### src/rtl/timer_disp_pkg.sv
// Shared constants, glyph-slot encoding and the digit-to-ASCII helper for
// the countdown timer overlay. Build option: TIMER_BLINK_EN (see timer_display).
package timer_disp_pkg;

    localparam logic [9:0] TIMER_X0   = 10'd288;
    localparam logic [9:0] TIMER_Y0   = 10'd16;
    localparam int         GLYPH_W    = 8;
    localparam int         GLYPH_H    = 16;
    localparam int         NUM_GLYPHS = 4;

    // Exclusive right/bottom edges of the timer box.
    localparam logic [9:0] TIMER_X1 = TIMER_X0 + 10'(GLYPH_W * NUM_GLYPHS);
    localparam logic [9:0] TIMER_Y1 = TIMER_Y0 + 10'(GLYPH_H);

    localparam logic [6:0] CHAR_ZERO  = 7'h30;
    localparam logic [6:0] CHAR_COLON = 7'h3A;
    localparam logic [6:0] CHAR_BLANK = 7'h20;

    localparam int         BLINK_PERIOD = 60;
    localparam logic [5:0] BLINK_LAST   = 6'(BLINK_PERIOD - 1);
    localparam logic [5:0] BLINK_HALF   = 6'(BLINK_PERIOD / 2);

    // Shadow digits come out of reset showing 2:00.
    localparam logic [11:0] SHADOW_RESET = 12'h200;

    typedef enum logic [1:0] {
        SLOT_MIN   = 2'd0,
        SLOT_COLON = 2'd1,
        SLOT_TENS  = 2'd2,
        SLOT_SECS  = 2'd3
    } glyph_slot_e;

    // BCD digit to ASCII; anything above 9 shows as a space.
    function automatic logic [6:0] digit_char(input logic [3:0] d);
        if (d <= 4'd9) begin
            return CHAR_ZERO + {3'd0, d};
        end
        return CHAR_BLANK;
    endfunction

endpackage

### src/rtl/timer_display_font_rom.sv
// 2048x8 synchronous font ROM addressed by {ascii[6:0], row[3:0]}.
// Digits are drawn as 7-segment shapes inside the 8x16 cell; bit 7 is the
// leftmost column. Every code other than '0'-'9' and ':' is blank.
import timer_disp_pkg::*;

module font_rom_sync (
    input  logic        clk_i,
    input  logic [10:0] addr_i,
    output logic [7:0]  data_o
);

    localparam logic [7:0] HBAR  = 8'h7C;  // columns 1..5
    localparam logic [7:0] LEFT  = 8'h40;  // column 1
    localparam logic [7:0] RIGHT = 8'h04;  // column 5
    localparam logic [7:0] DOT   = 8'h18;  // columns 3..4

    // Segment order {a,b,c,d,e,f,g}: a top, b upper-right, c lower-right,
    // d bottom, e lower-left, f upper-left, g middle.
    function automatic logic [7:0] glyph_row(input logic [6:0] code, input logic [3:0] row);
        logic [6:0] seg;
        logic [7:0] bits;
        seg  = 7'h00;
        bits = 8'h00;
        case (code)
            7'h30: seg = 7'h7E;
            7'h31: seg = 7'h30;
            7'h32: seg = 7'h6D;
            7'h33: seg = 7'h79;
            7'h34: seg = 7'h33;
            7'h35: seg = 7'h5B;
            7'h36: seg = 7'h5F;
            7'h37: seg = 7'h70;
            7'h38: seg = 7'h7F;
            7'h39: seg = 7'h7B;
            default: seg = 7'h00;
        endcase
        if (code == CHAR_COLON) begin
            if (row == 4'd4 || row == 4'd5 || row == 4'd10 || row == 4'd11) begin
                bits = DOT;
            end
        end else if (row == 4'd1) begin
            bits = seg[6] ? HBAR : 8'h00;
        end else if (row >= 4'd2 && row <= 4'd6) begin
            bits = (seg[1] ? LEFT : 8'h00) | (seg[5] ? RIGHT : 8'h00);
        end else if (row == 4'd7) begin
            bits = seg[0] ? HBAR : 8'h00;
        end else if (row >= 4'd8 && row <= 4'd13) begin
            bits = (seg[2] ? LEFT : 8'h00) | (seg[4] ? RIGHT : 8'h00);
        end else if (row == 4'd14) begin
            bits = seg[3] ? HBAR : 8'h00;
        end
        return bits;
    endfunction

    // Registered read: data for an address appears one clock later.
    always_ff @(posedge clk_i) begin
        data_o <= glyph_row(addr_i[10:4], addr_i[3:0]);
    end

endmodule

### src/rtl/timer_display.sv
// Countdown timer overlay "X:XX" rendered as four 8x16 glyphs at a fixed
// screen position. Two-stage pixel pipeline, one pixel per clock:
//   stage 0: decode position, build the font ROM address, register box/col/blank
//   stage 1: pick the ROM bit for the column and register the outputs
// Digits are taken from a shadow copy loaded on frame_start so the whole
// frame shows one consistent value.
// Build option: define TIMER_BLINK_EN to blink the display during the
// last nine seconds (0:01..0:09) with a 60-frame period.
import timer_disp_pkg::*;

module timer_display (
    input  logic        clk,
    input  logic        reset,
    input  logic        frame_start,
    input  logic [11:0] time_left,
    input  logic [9:0]  draw_x,
    input  logic [9:0]  draw_y,
    input  logic        pix_req,
    output logic        pix_valid,
    output logic        in_timer,
    output logic        pix_on
);

    logic [11:0] shadow_q, shadow_d;

    logic        in_box;
    logic [4:0]  rel_x;
    logic [3:0]  rel_y;
    logic [6:0]  char_code;
    logic [10:0] rom_addr;
    logic [7:0]  rom_data;
    logic        blank;

    logic        valid1_q;
    logic        in_box1_q;
    logic [2:0]  col1_q;
    logic        blank1_q;

    logic        pix_valid_q;
    logic        in_timer_q;
    logic        pix_on_q;

    // Shadow digits follow time_left only at the start of a frame.
    always_comb begin
        shadow_d = shadow_q;
        if (frame_start) begin
            shadow_d = time_left;
        end
    end

    // Shadow register; a same-cycle pixel still sees the old value.
    always_ff @(posedge clk or posedge reset) begin
        if (reset) begin
            shadow_q <= SHADOW_RESET;
        end else begin
            shadow_q <= shadow_d;
        end
    end

`ifdef TIMER_BLINK_EN
    logic [5:0] blink_cnt_q, blink_cnt_d;

    // Frame counter that wraps every BLINK_PERIOD frames.
    always_comb begin
        blink_cnt_d = blink_cnt_q;
        if (frame_start) begin
            blink_cnt_d = (blink_cnt_q == BLINK_LAST) ? 6'd0 : blink_cnt_q + 6'd1;
        end
    end

    // Blink counter register.
    always_ff @(posedge clk or posedge reset) begin
        if (reset) begin
            blink_cnt_q <= 6'd0;
        end else begin
            blink_cnt_q <= blink_cnt_d;
        end
    end

    // Dark half of the period only while showing 0:01..0:09; 0:00 stays lit.
    always_comb begin
        blank = (shadow_q[11:8] == 4'd0) && (shadow_q[7:4] == 4'd0) &&
                (shadow_q[3:0] != 4'd0) && (shadow_q[3:0] <= 4'd9) &&
                (blink_cnt_q >= BLINK_HALF);
    end
`else
    // Blink disabled: glyphs are never masked.
    always_comb begin
        blank = 1'b0;
    end
`endif

    // Stage 0: box test on the full coordinates (no wrap below the origin),
    // then glyph slot/column/row from the low offset bits.
    always_comb begin
        in_box    = (draw_x >= TIMER_X0) && (draw_x < TIMER_X1) &&
                    (draw_y >= TIMER_Y0) && (draw_y < TIMER_Y1);
        rel_x     = 5'(draw_x - TIMER_X0);
        rel_y     = 4'(draw_y - TIMER_Y0);
        char_code = CHAR_BLANK;
        case (glyph_slot_e'(rel_x[4:3]))
            SLOT_MIN:   char_code = digit_char(shadow_q[11:8]);
            SLOT_COLON: char_code = CHAR_COLON;
            SLOT_TENS:  char_code = digit_char(shadow_q[7:4]);
            SLOT_SECS:  char_code = digit_char(shadow_q[3:0]);
            default:    char_code = CHAR_BLANK;
        endcase
        rom_addr  = {char_code, rel_y};
    end

    font_rom_sync u_font_rom (
        .clk_i  (clk),
        .addr_i (rom_addr),
        .data_o (rom_data)
    );

    // Stage 0 -> 1 side-band registers travelling alongside the ROM read.
    always_ff @(posedge clk or posedge reset) begin
        if (reset) begin
            valid1_q  <= 1'b0;
            in_box1_q <= 1'b0;
            col1_q    <= 3'd0;
            blank1_q  <= 1'b0;
        end else begin
            valid1_q  <= pix_req;
            in_box1_q <= pix_req & in_box;
            col1_q    <= rel_x[2:0];
            blank1_q  <= blank;
        end
    end

    // Stage 1: select the column bit (bit 7 = leftmost) and register outputs.
    always_ff @(posedge clk or posedge reset) begin
        if (reset) begin
            pix_valid_q <= 1'b0;
            in_timer_q  <= 1'b0;
            pix_on_q    <= 1'b0;
        end else begin
            pix_valid_q <= valid1_q;
            in_timer_q  <= in_box1_q;
            pix_on_q    <= in_box1_q & rom_data[3'd7 - col1_q] & ~blank1_q;
        end
    end

    assign pix_valid = pix_valid_q;
    assign in_timer  = in_timer_q;
    assign pix_on    = pix_on_q;

endmodule
### config.mk
export PLATFORM = asap7
export DESIGN_NAME = timer_display
export DESIGN_NICKNAME = d
export VERILOG_FILES = /design/src/rtl/timer_disp_pkg.sv /design/src/rtl/timer_display_font_rom.sv /design/src/rtl/timer_display.sv
export SDC_FILE = /design/constraint.sdc
export NUM_CORES = 1
export LEC_CHECK = 0
export BUFFER_PORTS_ARGS = -buffer_cell BUFx4_ASAP7_75t_R
export CORE_MARGIN = 2
export CORE_UTILIZATION = 58
export CORNER = BC
export CTS_CLUSTER_SIZE = 28
export DETAILED_ROUTE_END_ITERATION = 10
export PLACE_DENSITY = 0.86
export SLEW_MARGIN = 5
export SYNTH_ARGS = -nofsm -noshare
export SYNTH_HDL_FRONTEND = slang
export SYNTH_SLANG_ARGS = --single-unit
### constraint.sdc
# times in ps, capacitances in fF
create_clock -name clk -period 690 [get_ports clk]
set_clock_uncertainty 15 [all_clocks]
set_input_delay 69 -clock clk [delete_from_list [all_inputs] [get_ports clk]]
set_output_delay 69 -clock clk [all_outputs]
set_load 5 [all_outputs]
==> run summary <==
- **reg2reg end** u_font_rom.data_o[2]
- **number of hold buffers added after cts** 0
- **power density normalized to cell area** 4360 nW/um2
- **global-route wire length before repair** 695 um
- **CP endpoint kind** register
- **worst reg-to-reg setup slack** 451 ps
- **total grt overflow** 0
- **count of input and output buffers** 38
- **total power draw** 0.1164 mW
- **Hold EP** pix_valid
- **highest-count cells in the layout ignoring fill and taps** 38 x BUFx4, 24 x INVx1, 20 x DFFASRHQNx1, 20 x TIEHIx1, 18 x NAND2x1
- **pin count of the biggest net entering global routing** 25
- **worst path bufs/invs** 1
- **post-layout instance count excluding filler cells** 251
- **worst voltage drop across the vdd grid** 0.002600 V
- **final net count** 246
- **Multi-input gate area** 10.45 um2
- **post-route core utilization** 79.99%
- **setup TNS after final layout** 0 ps
- **final hold slack** 17.26 ps
- **worst setup timing slack at the placement stage** 416.3 ps
- **min Tclk post-route** 239.2 ps
- **Setup-failing EPs final** 0
- **clock latency of the later-clocked register in the worst-skew pair** 36 ps
- **number of clock sinks seen by CTS** 24
- **average cell area after synthesis** 0.1368 um2
- **First-pass DRT Iterations** 4
- **ratio of cells with drive above 1 in the final layout** 39.23%
- **critical path startpoint** shadow_q[7]
- **Placement Cell Area** 26.30 um2
- **Lkg Pwr** 13.99 nW
- **instance count after placement with tap cells included** 247
- **yosys synthesis warning count** 1
- **hold path startpoint** valid1_q
- **number of ports placed on the die boundary** 39
- **HPWL after detailed placement** 366.4 um
- **Clock H-tree levels** 1
- **crit path max-delay cell type** DFFASRHQNx1
- **area share of the largest cell type after synthesis** 36.70%
- **status** complete, no violations
- **via count** 1512
- **kind of cell with the highest combined delay on the critical path** simple AND/OR/NAND/NOR gates
- **crit path cell chain** INVx1, AND5x2, AOI211x1, AND2x2, OR4x1, AO211x2, AO221x2
- **kind of critical path** register to register
- **cell count of the worst hold path** 1
- **per-cell via count in the routed design** 6.024
- **transition at the pin with the smallest max-transition slack** 142.0 ps
- **Cells after Synth** 151
- **# fillers** 178
- **1st-iter DRT viols** 14
- **Core Box Area** 33.37 um2
- **horizontal die dimension** 9.968 um
- **initial core utilization** 61.90%
- **combined flip-flop and latch cell area** 8.748 um2
- **total global routing track utilization** 5.294%
- **slack of the critical path** 450.8 ps
- **number of global-route vias before repair** 1536
- **Crit path largest cell delay** 58 ps
- **Netlist Area Pre-Place** 20.66 um2
- **Die Y-Extent** 9.968 um
- **routability cong.** 0.5016
- **Yosys cell types** 34
- **layout overhead on the synthesized area** 29.22%
- **leading post-synthesis cells by cell area** DFFASRHQNx1 37%, NAND2x1 7.6%, OA21x2 7.4%
- **clock tree from TritonCTS** done
- **worst-case clock buffer depth** 2
- **largest driver fanout on the critical path** 6
- **top cell type by total area after synthesis** DFFASRHQNx1
- **number of antenna diodes** 0
- **total wirelength of the detailed-routed design** 412 um
- **max-slew headroom at the worst pin** 55.62%
- **RSZ-0062 raised after global routing** false
- **class of the worst hold path** register to register
- **area of the die** 99.36 um2
- **CTS Root Buffer Type** BUFx2
- **Hold Violations, Final** 0
- **register area share after synthesis** 42.34%
- **num rows** 21
- **reg2reg path depth** 7
- **required time reported for the critical path endpoint** 712 ps
- **most common library cell in the layout ignoring fill and taps** BUFx4
- **post-CTS setup repair buffer count** 0
- **post-detailed-route count of antenna-violating nets** 0
- **max-cap violations** 0
- **Arr. time, crit path** 261 ps
- **flip-flop and latch count after synthesis** 24
- **DRC viols** 0
- **Layout Cell Area excl Fill** 26.70 um2
- **TritonCTS Buffers** 3
- **final worst path period share** 34.66%
- **startpoint of the worst register-to-register path** shadow_q[7]
- **type of element launching the critical path** register
- **clock-pin slew of the registers on the worst-case setup and hold paths** 29 ps
- **final number of max-transition violations** 0
- **count of cells resized by post-cts repair** 0
- **total number of cells along the worst setup path** 7
- **wire per inst** 1.641 um
- **Fmax achieved** 4181 MHz
[registers in the layout (all words and copies together), names as in the netlist]
| signal | count |
|---|---|
| shadow_q | 12 |
| pix_on | 1 |
| pix_valid | 1 |
| col1_q | 3 |
| in_timer | 1 |
| in_box1_q | 1 |
| valid1_q | 1 |
| u_font_rom.data_o | 4 |
[logic make-up after synthesis]
| group | synth area share, % |
|---|---|
| AOI/OAI and AO/OA | 23.15 |
| xor gates and xnor gates | 1.623 |
| and+or+nand+nor | 25.83 |
| DFF | 42.34 |
| buffers and inverters | 6.845 |
| other | 0.2117 |
[per-layer routing]
metal | global-route usage, % | wire [um] | vias up
M2 | 9.051 | 123 | 781
M3 | 11.99 | 218 | 88
M6 | 0 | 0 | 0
M1 | - | - | 612
M7 | 0 | 0 | -
M5 | 2.484 | 36 | 2
M4 | 2.117 | 34 | 29
[how the worst max path moves through the flow]
| stage | endpoint | slack [ps] |
|---|---|---|
| 2_1_floorplan | u_font_rom.data_o[2] | 436 |
| 3_3_place_gp | u_font_rom.data_o[2] | 419 |
| 3_5_place_dp | u_font_rom.data_o[2] | 416 |
| 4_1_cts | u_font_rom.data_o[2] | 452 |
| 5_1_grt | u_font_rom.data_o[2] | 445 |
| 6_report | u_font_rom.data_o[2] | 451 |
[final cells by class]
cell class              instances  area share [%]
clock buffers                   4           1.475
inverters                      25           4.205
multi-input cells              98           39.16
flip-flops and latches         24           32.77
well taps                      42           4.588
tie cells                      20           3.277
repair buffers                 38           14.53
[power by group]
part	switching [mW]	internal [mW]	leakage, nW	total (mW)
combinational	0.0161	0.0199	10.7	0.0360
clock	0.0155	0.0125	0.283	0.0280
sequential	0.00416	0.0482	3.00	0.0524
total	0.0357	0.0807	14.0	0.116
[worst reg2reg max path: stages, from the launching register on]
cell and delay (ps):
DFFASRHQNx1 58, INVx1 17, AND5x2 30, AOI211x1 19, AND2x2 29, OR4x1 26
AO211x2 20, AO221x2 26
[cells in the mapped netlist]
master        n
AND2x2        5
AND3x1        4
AND4x1        2
AND5x1        1
AND5x2        1
AO211x2       1
AO21x1        4
AO221x2       1
AO32x1        1
AOI211x1      3
AOI21x1       4
BUFx2         2
BUFx6f        1
DFFASRHQNx1  20
DFFHQNx1      4
INVx1        24
INVx3         1
NAND2x1      18
NAND3x1       1
NOR2x1        4
OA211x2       5
OA21x2       15
OA22x2        2
OA33x2        1
OAI21x1       2
OAI22x1       1
OR2x2         6
OR3x1         9
OR3x2         1
OR4x1         2
OR5x1         2
TIEHIx1       1
XNOR2x1       1
XNOR2x2       1
Note: power is estimated with default switching activity, not from simulation.
